`config.mk`:
```
export PLATFORM = ihp-sg13g2
export DESIGN_NAME = branch_resolver
export DESIGN_NICKNAME = d
export VERILOG_FILES = /design/src/rtl/branch_resolver.sv
export SDC_FILE = /design/constraint.sdc
export NUM_CORES = 1
export LEC_CHECK = 0
export ABC_AREA = 1
export BUFFER_PORTS_ARGS = -buffer_cell sg13g2_buf_2
export CAP_MARGIN = 0
export CORE_UTILIZATION = 30
export CTS_BUF_LIST = sg13g2_buf_4
export CTS_CLUSTER_DIAMETER = 100
export CTS_CLUSTER_SIZE = 7
export DETAILED_ROUTE_END_ITERATION = 10
export PLACE_DENSITY_LB_ADDON = 0.15
export SYNTH_ARGS = -nofsm -noshare
export SYNTH_HDL_FRONTEND = slang
export SYNTH_SLANG_ARGS = --single-unit
```
`constraint.sdc`:
```
create_clock -name clk -period 3.85 [get_ports clk]
set_input_delay 0.1925 -clock clk [delete_from_list [all_inputs] [get_ports clk]]
set_output_delay 0.1925 -clock clk [all_outputs]
set_load 0.05 [all_outputs]
```
`src/rtl/branch_resolver.sv`:
```
// branch_resolver: holds predictions of in-flight conditional branches,
// compares them with execute outcomes, feeds outcome strobes back to the
// predictor and redirects/flushes the front end on a mispredict.
// Optional feature macro: BR_RESOLVER_STATS_EN (adds br_count/mispredict_count).
module branch_resolver #(
    parameter int unsigned PC_W         = 8,
    parameter int unsigned DEPTH        = 4,
    parameter int unsigned FLUSH_CYCLES = 2
) (
    input  logic                       clk,
    input  logic                       rst,
    input  logic                       issue,
    input  logic                       issue_pred,
    input  logic [PC_W-1:0]            issue_alt_pc,
    output logic                       issue_ready,
    input  logic                       resolve,
    input  logic                       resolve_taken,
    output logic                       outcome_valid,
    output logic                       outcome_taken,
    output logic                       redirect_valid,
    output logic [PC_W-1:0]            redirect_pc,
    output logic                       flush,
    output logic [$clog2(DEPTH+1)-1:0] inflight,
    output logic                       underflow
`ifdef BR_RESOLVER_STATS_EN
    ,
    output logic [15:0]                br_count,
    output logic [15:0]                mispredict_count
`endif
);

    localparam int unsigned PTR_W = $clog2(DEPTH);
    localparam int unsigned CNT_W = $clog2(DEPTH + 1);
    localparam int unsigned FC_W  = (FLUSH_CYCLES > 1) ? $clog2(FLUSH_CYCLES) : 1;
    localparam int unsigned ENT_W = PC_W + 1;

    typedef enum logic {RUN, FLUSH} state_e;

    state_e             state_q, state_d;
    logic [FC_W-1:0]    fcnt_q, fcnt_d;
    logic [ENT_W-1:0]   entry_q [DEPTH];
    logic [ENT_W-1:0]   entry_d [DEPTH];
    logic [PTR_W-1:0]   wr_ptr_q, wr_ptr_d, rd_ptr_q, rd_ptr_d;
    logic [CNT_W-1:0]   count_q, count_d;
    logic               outcome_valid_q, outcome_valid_d;
    logic               outcome_taken_q, outcome_taken_d;
    logic               redirect_valid_q, redirect_valid_d;
    logic [PC_W-1:0]    redirect_pc_q, redirect_pc_d;
    logic               flush_q, flush_d;
    logic               underflow_q, underflow_d;
`ifdef BR_RESOLVER_STATS_EN
    logic [15:0]        br_count_q, br_count_d;
    logic [15:0]        mis_count_q, mis_count_d;
`endif

    logic             pop, mispredict, push;
    logic [ENT_W-1:0] head;

    // Accept new branches only while running and not full
    assign issue_ready = (state_q == RUN) && (count_q < CNT_W'(DEPTH));

    // Next-state, FIFO and strobe computation
    always_comb begin
        state_d          = state_q;
        fcnt_d           = fcnt_q;
        entry_d          = entry_q;
        wr_ptr_d         = wr_ptr_q;
        rd_ptr_d         = rd_ptr_q;
        count_d          = count_q;
        outcome_valid_d  = 1'b0;
        outcome_taken_d  = 1'b0;
        redirect_valid_d = 1'b0;
        redirect_pc_d    = redirect_pc_q;
        underflow_d      = underflow_q;
`ifdef BR_RESOLVER_STATS_EN
        br_count_d       = br_count_q;
        mis_count_d      = mis_count_q;
`endif

        head       = entry_q[rd_ptr_q];
        pop        = resolve && (state_q == RUN) && (count_q != '0);
        mispredict = pop && (resolve_taken != head[PC_W]);
        push       = issue && issue_ready && !mispredict;

        if (resolve && (state_q == RUN) && (count_q == '0)) begin
            underflow_d = 1'b1;
        end

        if (pop) begin
            outcome_valid_d = 1'b1;
            outcome_taken_d = resolve_taken;
`ifdef BR_RESOLVER_STATS_EN
            if (br_count_q != 16'hFFFF) br_count_d = br_count_q + 16'd1;
`endif
        end

        if (mispredict) begin
            // Squash everything younger, including a same-cycle issue
            redirect_valid_d = 1'b1;
            redirect_pc_d    = head[PC_W-1:0];
            wr_ptr_d         = '0;
            rd_ptr_d         = '0;
            count_d          = '0;
`ifdef BR_RESOLVER_STATS_EN
            if (mis_count_q != 16'hFFFF) mis_count_d = mis_count_q + 16'd1;
`endif
        end else begin
            if (push) begin
                entry_d[wr_ptr_q] = {issue_pred, issue_alt_pc};
                wr_ptr_d          = wr_ptr_q + PTR_W'(1);
            end
            if (pop) begin
                rd_ptr_d = rd_ptr_q + PTR_W'(1);
            end
            count_d = count_q + CNT_W'(push) - CNT_W'(pop);
        end

        case (state_q)
            RUN: begin
                if (mispredict) begin
                    state_d = FLUSH;
                    fcnt_d  = FC_W'(FLUSH_CYCLES - 1);
                end
            end
            FLUSH: begin
                if (fcnt_q == '0) state_d = RUN;
                else              fcnt_d  = fcnt_q - FC_W'(1);
            end
            default: state_d = RUN;
        endcase

        flush_d = (state_d == FLUSH);
    end

    // State and output registers with synchronous reset
    always_ff @(posedge clk) begin
        if (rst) begin
            state_q          <= RUN;
            fcnt_q           <= '0;
            for (int i = 0; i < int'(DEPTH); i++) entry_q[i] <= '0;
            wr_ptr_q         <= '0;
            rd_ptr_q         <= '0;
            count_q          <= '0;
            outcome_valid_q  <= 1'b0;
            outcome_taken_q  <= 1'b0;
            redirect_valid_q <= 1'b0;
            redirect_pc_q    <= '0;
            flush_q          <= 1'b0;
            underflow_q      <= 1'b0;
`ifdef BR_RESOLVER_STATS_EN
            br_count_q       <= '0;
            mis_count_q      <= '0;
`endif
        end else begin
            state_q          <= state_d;
            fcnt_q           <= fcnt_d;
            entry_q          <= entry_d;
            wr_ptr_q         <= wr_ptr_d;
            rd_ptr_q         <= rd_ptr_d;
            count_q          <= count_d;
            outcome_valid_q  <= outcome_valid_d;
            outcome_taken_q  <= outcome_taken_d;
            redirect_valid_q <= redirect_valid_d;
            redirect_pc_q    <= redirect_pc_d;
            flush_q          <= flush_d;
            underflow_q      <= underflow_d;
`ifdef BR_RESOLVER_STATS_EN
            br_count_q       <= br_count_d;
            mis_count_q      <= mis_count_d;
`endif
        end
    end

    assign outcome_valid  = outcome_valid_q;
    assign outcome_taken  = outcome_taken_q;
    assign redirect_valid = redirect_valid_q;
    assign redirect_pc    = redirect_pc_q;
    assign flush          = flush_q;
    assign inflight       = count_q;
    assign underflow      = underflow_q;
`ifdef BR_RESOLVER_STATS_EN
    assign br_count         = br_count_q;
    assign mispredict_count = mis_count_q;
`endif

endmodule

```
==> results.md, run 1 <==
- At the end of routability-driven placement, the weighted congestion stood at 0.452.
- The longest clock path from root to sink contains 2 buffers.
- After synthesis the netlist holds a flip-flop and latch count of 57.
- The quantity of hold-fixing buffers added after cts is 0.
- Entering global routing, the biggest net connects 17 pins.
- The maximum vdd drop is 3580 µV.
- 0 antenna diodes ended up in the layout.
- The worst path in the final design needs a cycle of about 1800 ps, including I/O delays and setup.
- The first global-routing pass estimated roughly 15000 µm of wire.
- The number of design-rule violations left by the first detailed-router iteration is 149.
- Counting the fill cells in the layout gives 1067.
- Setup repair after global routing left no endpoint under its margin.
- The most used flip-flop cell after synthesis is sg13g2_dfrbpq_1.
- The initial antenna violation count is 0.
- The first-pass iteration count of the detailed router is 4.
- The largest clock skew in the final design is 8.94 ps.
- The number of buffers added for setup after CTS is 0.
- The clock tree synthesis step divided the H-tree into 4 levels.
- In this run the static leakage power is 0.635 µW.
- The fraction of layout cells with a size suffix above 1 is 13.6%.
- The row count is 33.
- The critical path in this run is classified as register to register.
- The part of the cycle the worst path needs is 47.3%.
- The share of the synthesized area in the top cell type is 56.4%.
- The remaining routing DRC violations is 0.
- The post-layout net count is about 450.
- The tool flagged a number of max-cap violations equal to 0.
- The count of instances resized after the clock tree is built is 0.
- The clock tree from TritonCTS is built.
- After technology mapping, the gate count stands at 320.
- The all-layer global routing usage is 5.24%.
- In this run the worst hold path is classified as input port to register.
- The yosys synthesis warning count is 1.
- The dominant delay contributor by cell family on the critical path is simple AND/OR/NAND/NOR gates.
- The power consumption is 1710 µW.
- The reg-to-reg critical path startpoint is rd_ptr_q[1]$_SDFFE_PP0P_.
- The area of the core is 16000 µm².
- For the worst setup path, the data required time is 4010 ps.
- In this run the count of I/O pins placed on the die edge is 31.
- Of all cell types, the one taking the most synthesized area is sg13g2_dfrbpq_1.
- The number of nets with antenna violations after routing is 0.
- Summing all multi-input logic gate instances after layout gives roughly 1900 µm².
- The critical path's slowest cell is sg13g2_nor3_1.
- The clock transition at the registers of the reported paths is 40 ps.
- The part of the Yosys area used for sequential elements is 56.4%.
- The worst pin sits at a relative slew slack of 86.2%.
- Sorting the synthesized cells by how often they occur yields sg13g2_nor2_1, sg13g2_dfrbpq_1, sg13g2_nand2_1, sg13g2_nor3_1, sg13g2_a21oi_1.
- The die is 164 µm wide.
- The clock reaches the later pin of the worst-skew pair after between 200 and 300 ps.
- The most frequently used cell type in the post-synthesis netlist is sg13g2_nor2_1.
- For this run the aggregate overflow at the end of global routing stands at 0.
- The max-fanout violation count came to 1.
- At the pin with the least slew margin, the transition time is 346 ps.
- Cells fill a little under two fifths of the core in the end.
- The post-synthesis instance area is 4960 µm².
- Across all layers, the routed design uses 2288 vias.
- The kind of capture point of the worst setup path is a register.
- Static timing analysis puts the maximum clock frequency at 549 MHz.
- Detailed placement ended at an HPWL of roughly 7300 µm.
- Summing all flip-flop and latch instances after layout gives 2790 µm².
- The run finished, with violations left.
- Yosys attributes the largest share of cell area to sg13g2_dfrbpq_1, sg13g2_nor2_1, sg13g2_nor3_1.
- The number of distinct library cell variants in the gate-level netlist after synthesis is 23.
- Dividing the detail-routed wire length by the instance count gives around 22 µm.
- The worst path buffer plus inverter count is 3.
- In this run the worst path has a maximum fanout of 8.
- Once the floorplan was initialized, standard cells occupied 31.0% of the core.
- The launch point of the worst path is rd_ptr_q[1]$_SDFFE_PP0P_.
- The checks that failed: max-fanout violations.
- The total clock buffers created by CTS is 17.
- The flow inserted 0 tap cells.
- The final total negative setup slack is 0 ps.
- The biggest cell delay along the critical path is 310 ps.
- The count of buffers inserted at the top-level ports is 30.
- The die covers approximately 27000 µm².
- The startpoint identified for the worst hold timing path is rst.
- The total setup violations reported at the end of the flow is 0.
- The endpoint arrival time on the critical path is 1980 ps.
- In this run the power density over the cells is 286 nW/µm².
- STA classifies the critical path startpoint as a register.
- The clock root buffer is sg13g2_buf_4.
- The critical path goes through buf_1 -> nand3_1 -> nand3_1 -> nand2_2 -> nand2_2 -> nand2_2 -> nor3_1 -> inv_1 -> buf_1 -> nor2_1 -> nor3_1.
- The count of pins over their slew limit is 0.
- The most numerous cell type found on the critical path is sg13g2_nand2_2.
- From bottom edge to top edge, the die measures ~160 µm.
- A synthesized cell averages between 15 and 20 µm².
- For this block, the routed nets add up to 9580 µm of wire.
- The routed via count divided by cell count is 5.18.
- The count of endpoints failing hold in the final timing report was 0.
- The number of sinks handled by clock tree synthesis is 57.
- The number of global-route vias before repair is 2408.
- The area growth from synthesis to layout is 20.7%.
-- registers in the layout, summed over array words and instances, names as in the netlist --
register        flops
entry_q            36
fcnt_q              1
flush               1
inflight            3
outcome_taken       1
outcome_valid       1
rd_ptr_q            2
redirect_pc         8
redirect_valid      1
underflow           1
wr_ptr_q            2
-- area by class of cell --
type	instances	share of cell area, %
timing repair buffer	53	7.34
clock buffer	17	4.13
multi-input combinational	225	31.6
clock inverter	7	0.637
sequential	57	46.7
tie	57	6.92
inverter	26	2.70
-- metal layers --
| metal | routed length, µm | track usage, % |
|---|---|---|
| Metal2 | 4850 | 12.3 |
| Metal3 | 4560 | 8.96 |
| Metal4 | 165 | 0.0342 |
| Metal5 | 9 | 0 |
-- through the flow --
stage | std cells | worst slack [ps] | hold WS, ps | instance area [µm²]
after CTS | 442 | 2000 | 84.3 | 5980
after global routing | 442 | 1810 | 73.3 | 5980
after floorplan | 376 | 2270 | 278 | 5360
final | 442 | 2030 | 94.1 | 5980
after global placement | 418 | 2020 | 289 | 5700
after detailed placement | 418 | 2010 | 290 | 5700
-- worst register-to-register path, delay by kind of cell (launching register included) --
kind | cells | stage delay, ps
and+or+nand+nor | 8 | 900
buffers and inverters | 3 | 590
DFF | 1 | 220
-- worst paths after layout --
kind	slack (ps)	end	cells after the start
min reg2reg	300	redirect_pc[3]$_SDFFE_PP0P_	2
max reg2reg	2030	entry_q[6]$_SDFFE_PP0P_	11
min	90	fcnt_q$_SDFFE_PP0P_	2
max	2030	entry_q[6]$_SDFFE_PP0P_	11
-- logic make-up (layout without fill, tap and decap cells) --
group,Yosys count,in the layout,share of synthesized area [%]
AND/OR/NAND/NOR,180,180,29.1
flip-flops,57,57,56.4
AO/OA/AOI/OAI,41,41,7.79
buffers and inverters,37,103,5.38
XOR/XNOR,4,4,1.17
other,1,57,0.146
-- cell usage in the layout (no fill, tap or decap), drive strengths merged, types with 8 or more instances in the layout --
master	n
a22oi	8
dfrbpq	57
nor2	82
buf	70
a21oi	24
inv	33
tiehi	57
o21ai	9
nand2	45
nor3	44
-- report_power, final --
group,switching [µW],total [µW],internal [µW]
clock,153,319,166
sequential,45.3,991,945
combinational,270,403,133
total,468,1710,1240
Note: power is estimated with default switching activity, not from simulation.
==> run 2, diff against run 1 <==
- clock period: 3.85 -> 1.9 ns (I/O delays scaled with it)
==> run 2 against run 1 <==
The flow still finishes with violations (max-fanout violations). Hold slack got worse by 76 ps. Total power increased by 100%. Combinational power increased by 100%. Cell area increased by 1.2%. Via count increased by 1.3%. Clock-buffer cell count unchanged. Flip-flop and latch count unchanged. Critical endpoint is now entry_q[11]$_SDFFE_PP0P_. Largest cell class unchanged. Largest power group unchanged.
==> results.md, run 2 (synthesis gave the netlist of run 1 again) <==
- The top-level port count is 31 (unchanged).
- The max-cap violation count is 0 (unchanged).
- The dominant delay contributor by cell family on the critical path is simple AND/OR/NAND/NOR gates (unchanged).
- The initial antenna violation count came to 0 (unchanged).
- The end of the worst register-to-register path is entry_q[11]$_SDFFE_PP0P_ (was entry_q[6]$_SDFFE_PP0P_).
- The worst slack at placement is 266 ps (was 2010 ps).
- The type of the tightest min-delay check is input port to register (unchanged).
- The cell depth of the worst flop-to-flop path is 11 (unchanged).
- Top library cells by usage in the layout, fill and taps aside: sg13g2_nor2_1, sg13g2_dfrbpq_1, sg13g2_tiehi (unchanged).
- The clock root buffer is sg13g2_buf_4 (unchanged).
- The highest achievable clock rate is 609 MHz (was 549 MHz).
- The utilization after layout is 37.9% (was 37.4%).
- The first-pass iteration count of the detailed router is 4 (unchanged).
- Crit-path cells: inv_2 -> nand2_1 -> nand3_1 -> nand3_1 -> nand2_2 -> nand2_2 -> nand2_2 -> nor3_2 -> buf_1 -> nor2_1 -> nor3_1 (was buf_1 -> nand3_1 -> nand3_1 -> nand2_2 -> nand2_2 -> nand2_2 -> nor3_1 -> inv_1 -> buf_1 -> nor2_1 -> nor3_1).
- The quantity of hold-fixing buffers added after cts is 1 (was 0).
- The count of vias placed by the detailed router is 2317 (was 2288).
- The clock insertion delay at the later pin of the skew report is 280 ps (about the same).
- The maximum vdd drop is 3300 µV (was 3580 µV).
- The number of nets with antenna violations after routing is 0 (unchanged).
- The number of cells on the critical path came to 11 (unchanged).
- The all-layer global routing usage is 5.20% (was 5.24%).
- The area growth from synthesis to final layout was 22.2% (was 20.7%).
- The routed via count divided by cell count is 5.18 (about the same).
- The slack of the worst reg-to-reg path came to 260 ps (was 2030 ps).
- The number of sinks handled by clock tree synthesis came to 57 (unchanged).
- The total setup violations reported at the end of the flow was 0 (unchanged).
- The power per unit of standard cell area is 573 nW/µm² (was 286 nW/µm²).
- The final estimated routing congestion in global placement came to 0.450 (was 0.452).
- The half-perimeter wire length after placement is 7280 µm (was 7310 µm).
- The residual overflow from global routing was 0 (unchanged).
- The largest clock skew in the final design was 5.73 ps (was 8.94 ps).
- The row count is 33 (unchanged).
- The final total negative setup slack is 0 ps (unchanged).
- The pin count of the biggest net entering global routing is 17 (unchanged).
- The total clock buffers created by CTS is 17 (unchanged).
- The max-fanout violation count was 1 (unchanged).
- The count of instances resized after the clock tree is built is 0 (unchanged).
- The starting density of the core came to 31.0% (unchanged).
- Result of the run: finished with violations (unchanged).
- The final design instance area without fill is 6050 µm² (was 5980 µm²).
- The worst path buffer plus inverter count is 2 (was 3).
- The number of global-route vias before repair is 2498 (was 2408).
- The tapcell count was 0 (unchanged).
- The number of filler instances in the final layout is 1060 (was 1067).
- The critical path startpoint category is a register (unchanged).
- The minimum period implied by the final worst setup slack is 1640 ps (was 1820 ps).
- The number of buffers added for setup after CTS came to 0 (unchanged).
- Violations in the final reports: max-fanout violations (unchanged).
- The die height is 164 µm (unchanged).
- The area enclosed by the die boundary is 26700 µm² (unchanged).
- The chip width came to 164 µm (unchanged).
- The headroom to the max-slew limit is 87.6% (was 86.2%).
- The count of buffers inserted at the top-level ports is 30 (unchanged).
- The deepest level of the CTS H-tree is 4 (unchanged).
- The remaining routing DRC violations is 0 (unchanged).
- The diode insertion count for antenna repair is 0 (unchanged).
- The measured slew at the worst slew-check pin is 310 ps (was 346 ps).
- The part of the cycle the worst path needs is 86.4% (was 47.3%).
- The critical path's slowest cell is sg13g2_dfrbpq_1 (was sg13g2_nor3_1).
- The final wirelength is 9500 µm (was 9580 µm).
- The biggest cell delay along the critical path is 260 ps (was 310 ps).
- The count of endpoints failing hold in the final timing report is 0 (unchanged).
- The number of flip-flops under the largest register name is 36 (unchanged).
- The reg-to-reg critical path startpoint is rd_ptr_q[0]$_SDFFE_PP0P_ (was rd_ptr_q[1]$_SDFFE_PP0P_).
- The area of the core is 16000 µm² (unchanged).
- The first-pass GRT wire length is 15000 µm (about the same).
- Setup repair after global routing missed its margin: false (unchanged).
- The endpoint arrival time on the critical path is 1790 ps (was 1980 ps).
- The reported leakage power was 0.632 µW (was 0.635 µW).
- The startpoint of the most critical hold path is issue_alt_pc[2] (was rst).
- The post-layout net count is 456 (was 451).
- The most common cell after layout, fill and taps aside is sg13g2_nor2_1 (unchanged).
- The number of design-rule violations left by the first detailed-router iteration was 101 (was 149).
- The worst hold path depth was 3 (was 2).
- The worst endpoint required time is 2050 ps (was 4010 ps).
- The clock transition at the registers of the reported paths is 40 ps (about the same).
- The most common cell type on the critical path is sg13g2_nand2_2 (unchanged).
- The fraction of layout cells with a size suffix above 1 is 13.6% (about the same).
- The count of pins over their slew limit is 0 (unchanged).
- The clock tree from TritonCTS is built (unchanged).
- The maximum fanout count along the critical path came to 8 (unchanged).
- The largest register by flop count is entry_q (unchanged).
- The post-layout worst setup margin is 259 ps (was 2030 ps).
- The routed length per placed instance is 21.3 µm (was 21.7 µm).
- The end of the worst hold path is entry_q[29]$_SDFFE_PP0P_ (was fcnt_q$_SDFFE_PP0P_).
- The kind of capture point of the worst setup path is a register (unchanged).
- The maximum count of clock buffers along a single path was 2 (unchanged).
- The type of the setup path with the least slack is register to register (unchanged).
- The cell area after placement is 5700 µm² (about the same).
run 2: cell count changes in the layout (fill, tap and decap cells not counted):
cell,change
sg13g2_dlygate4sd3_1,+4
sg13g2_buf_2,+1
run 2: area by class of cell:
class                           instances  area, µm²  share of cell area [%]
Multi-Input combinational cell        225       1890                    31.2
Sequential cell                        57       2790                    46.1
Timing Repair Buffer                   58        513                    8.48
Tie cell                               57        414                    6.83
Clock inverter                          7       38.1                   0.629
Inverter                               26        161                    2.67
Clock buffer                           17        247                    4.08
run 2: stage by stage:
stage               hold slack, ps  total power (µW)  cells
floorplan                      213              2610    376
global placement               281              2860    419
detailed placement             277              2870    419
CTS                           1.92              3510    444
global route                  1.68              3680    447
finish                        17.7              3470    447
run 2: worst max-delay path by stage:
| stage | start | to |
|---|---|---|
| floorplan | inflight[2]$_SDFF_PP0_ | entry_q[11]$_SDFFE_PP0P_ |
| global placement | rd_ptr_q[0]$_SDFFE_PP0P_ | entry_q[11]$_SDFFE_PP0P_ |
| detailed placement | rd_ptr_q[0]$_SDFFE_PP0P_ | entry_q[15]$_SDFFE_PP0P_ |
| CTS | rd_ptr_q[0]$_SDFFE_PP0P_ | entry_q[15]$_SDFFE_PP0P_ |
| global route | rd_ptr_q[0]$_SDFFE_PP0P_ | entry_q[11]$_SDFFE_PP0P_ |
| finish | rd_ptr_q[0]$_SDFFE_PP0P_ | entry_q[11]$_SDFFE_PP0P_ |
run 2: power by group:
part / switching, µW / internal [µW]
clock network: 296 / 335
registers: 98.6 / 1920
logic: 548 / 276
total: 943 / 2530
run 2: routing by layer:
metal	wire length, µm	share of wire, %	track usage (%)	up-vias
Metal5	0	0	0	-
Metal4	97	1.0	0	0
Metal2	4920	52	12.2	1015
Metal3	4480	47	8.93	19
Metal1	-	-	-	1283
run 2: worst register-to-register path, stage by stage (launching register included):
cell and delay [ps]:
sg13g2_dfrbpq_1 260, sg13g2_inv_2 100, sg13g2_nand2_1 60, sg13g2_nand3_1 120, sg13g2_nand3_1 80, sg13g2_nand2_2 70, sg13g2_nand2_2 70, sg13g2_nand2_2 120
sg13g2_nor3_2 230, sg13g2_buf_1 230, sg13g2_nor2_1 70, sg13g2_nor3_1 90
==> run 3, diff against run 2 <==
- CORE_ASPECT_RATIO: default -> 1.4
- PLACE_DENSITY_LB_ADDON: 0.15 -> 0.12
==> run 3 against run 2 <==
The flow still finishes with violations (max-fanout violations). Sequential power is essentially flat. Core utilization rose by 0.42 points. Cell area up 0.69%. Wire length rose by 4.1%. Die area up 0.48%. Non-clock buffer count is 4 higher. Via count is 0.13% lower. Fmax increased by 2.3%. Register-to-register slack gained 40 ps. Critical path type unchanged. Highest routed layer unchanged.
==> results.md, run 3 (synthesis gave the netlist of run 1 again) <==
- The type of the tightest min-delay check is input port to register (unchanged).
- The quantity of hold-fixing buffers added after cts was 2 (was 1).
- The number of flip-flops under the largest register name is 36 (unchanged).
- The all-layer global routing usage is 5.56% (was 5.20%).
- The first-pass GRT wire length is 16100 µm (was 15000 µm).
- The initial antenna violation count is 0 (unchanged).
- The startpoint of the most critical hold path was issue_alt_pc[4] (was issue_alt_pc[2]).
- The reported leakage power was 0.620 µW (was 0.632 µW).
- The max-fanout violation count is 1 (unchanged).
- The maximum count of clock buffers along a single path is 2 (unchanged).
- The total clock buffers created by CTS is 17 (unchanged).
- The routed length per placed instance is 21.9 µm (was 21.3 µm).
- The routed via count divided by cell count is 5.13 (was 5.18).
- The remaining routing DRC violations is 0 (unchanged).
- The number of global-route vias before repair is 2542 (was 2498).
- The clock tree from TritonCTS is built (unchanged).
- The starting density of the core is 31.1% (was 31.0%).
- The power consumption is 3500 µW (was 3470 µW).
- The measured slew at the worst slew-check pin was 273 ps (was 310 ps).
- The worst hold path depth was 3 (unchanged).
- The fraction of layout cells with a size suffix above 1 is 14.0% (was 13.6%).
- The sequential cell area in the final layout came to 2790 µm² (unchanged).
- The slack of the worst reg-to-reg path is 300 ps (was 260 ps).
- The half-perimeter wire length after placement is 7720 µm (was 7280 µm).
- The highest achievable clock rate is 623 MHz (was 609 MHz).
- The number of sinks handled by clock tree synthesis came to 57 (unchanged).
- The first-pass iteration count of the detailed router was 4 (unchanged).
- The max-cap violation count is 0 (unchanged).
- The tapcell count was 0 (unchanged).
- The area enclosed by the die boundary is 26900 µm² (was 26700 µm²).
- The row count was 39 (was 33).
- The most common cell after layout, fill and taps aside is sg13g2_nor2_1 (unchanged).
- The final wirelength is 9900 µm (was 9500 µm).
- The clock insertion delay at the later pin of the skew report is 280 ps (about the same).
- The deepest level of the CTS H-tree is 4 (unchanged).
- The clock transition at the registers of the reported paths came to 40 ps (about the same).
- The final total negative setup slack is 0 ps (unchanged).
- The number of nets with antenna violations after routing is 0 (unchanged).
- Result of the run: finished with violations (unchanged).
- Top library cells by usage in the layout, fill and taps aside: sg13g2_nor2_1, sg13g2_dfrbpq_1, sg13g2_tiehi (unchanged).
- The count of vias placed by the detailed router is 2314 (was 2317).
- The critical path startpoint category is a register (unchanged).
- The end of the worst register-to-register path is entry_q[3]$_SDFFE_PP0P_ (was entry_q[11]$_SDFFE_PP0P_).
- The endpoint arrival time on the critical path was 1760 ps (was 1790 ps).
- The residual overflow from global routing is 0 (unchanged).
- Setup repair after global routing missed its margin: false (unchanged).
- The minimum period implied by the final worst setup slack is 1600 ps (was 1640 ps).
- The count of pins over their slew limit was 0 (unchanged).
- The number of filler instances in the final layout is 1094 (was 1060).
- The die height is 187 µm (was 164 µm).
- The count of instances resized after the clock tree is built was 0 (unchanged).
- The total setup violations reported at the end of the flow is 0 (unchanged).
- The headroom to the max-slew limit was 89.1% (was 87.6%).
- The top-level port count is 31 (unchanged).
- The part of the cycle the worst path needs was 84.4% (was 86.4%).
- The count of buffers inserted at the top-level ports is 30 (unchanged).
- The combined area of the multi-input logic cells is 1890 µm² (unchanged).
- Violations in the final reports: max-fanout violations (unchanged).
- The maximum fanout count along the critical path is 7 (was 8).
- The type of the setup path with the least slack is register to register (unchanged).
- The count of endpoints failing hold in the final timing report is 0 (unchanged).
- The pin count of the biggest net entering global routing is 17 (unchanged).
- The worst endpoint required time is 2050 ps (about the same).
- The clock root buffer is sg13g2_buf_4 (unchanged).
- The post-layout net count was 460 (was 456).
- The largest register by flop count was entry_q (unchanged).
- The maximum vdd drop is 5420 µV (was 3300 µV).
- The number of buffers added for setup after CTS is 0 (unchanged).
- The area of the core is 15900 µm² (was 16000 µm²).
- The number of design-rule violations left by the first detailed-router iteration came to 101 (unchanged).
- The cell depth of the worst flop-to-flop path came to 12 (was 11).
- The reg-to-reg critical path startpoint is rd_ptr_q[0]$_SDFFE_PP0P_ (unchanged).
- The kind of capture point of the worst setup path was a register (unchanged).
- The final estimated routing congestion in global placement is 0.451 (was 0.450).
- The area growth from synthesis to final layout is 23.0% (was 22.2%).
- The chip width came to 144 µm (was 164 µm).
- The diode insertion count for antenna repair is 0 (unchanged).
- The end of the worst hold path is entry_q[4]$_SDFFE_PP0P_ (was entry_q[29]$_SDFFE_PP0P_).
- The power per unit of standard cell area is 574 nW/µm² (was 573 nW/µm²).
- The largest clock skew in the final design is 4.94 ps (was 5.73 ps).
- The launch point of the worst path is rd_ptr_q[0]$_SDFFE_PP0P_ (unchanged).
-- run 3: worst max path at each step --
stage,end
floorplan,entry_q[11]$_SDFFE_PP0P_
global placement,entry_q[1]$_SDFFE_PP0P_
detailed placement,entry_q[5]$_SDFFE_PP0P_
CTS,entry_q[3]$_SDFFE_PP0P_
global route,entry_q[5]$_SDFFE_PP0P_
finish,entry_q[3]$_SDFFE_PP0P_
-- run 3: worst max-delay path, cell delays in order, from the launching register on --
cell	delay, ps
sg13g2_dfrbpq_1	250
sg13g2_inv_2	90
sg13g2_nand2_1	50
sg13g2_nand3_1	100
sg13g2_nand3_1	80
sg13g2_nand2_2	70
sg13g2_nand2_2	60
sg13g2_nand2_2	110
sg13g2_nor3_1	150
sg13g2_buf_1	170
sg13g2_buf_1	180
sg13g2_nor2_1	70
sg13g2_nor3_1	90
-- run 3: power breakdown --
group / switching (µW) / internal, µW
Sequential: 97.8 / 1920
Clock: 303 / 335
Combinational: 559 / 285
Total: 960 / 2540
-- run 3: final cells by class --
type / count / share of cell area (%)
Clock buffer: 17 / 4.05
Clock inverter: 7 / 0.625
Multi-Input combinational cell: 225 / 31.0
Tie cell: 57 / 6.79
Timing Repair Buffer: 62 / 9.11
Sequential cell: 57 / 45.8
Inverter: 26 / 2.65
-- run 3: routing by layer --
| layer | routed length [µm] | part of all wire [%] | GRT usage [%] | up-vias |
|---|---|---|---|---|
| Metal5 | 0 | 0 | 0 | - |
| Metal2 | 5490 | 55 | 14.1 | 998 |
| Metal4 | 175 | 1.8 | 0.238 | 0 |
| Metal3 | 4230 | 43 | 8.52 | 21 |
| Metal1 | - | - | - | 1295 |
-- run 3: per-stage QoR --
stage          hold WS (ps)  setup WS (ps)  instances  utilization (%)  area, µm²
2_1_floorplan           213            322        376                -       5360
3_3_place_gp            289            354        422             36.0       5730
3_5_place_dp            290            308        422             36.0       5730
4_1_cts                3.21            294        448             38.0       6050
5_1_grt               0.768           84.0        451             38.3       6100
6_report               20.4            296        451             38.3       6100
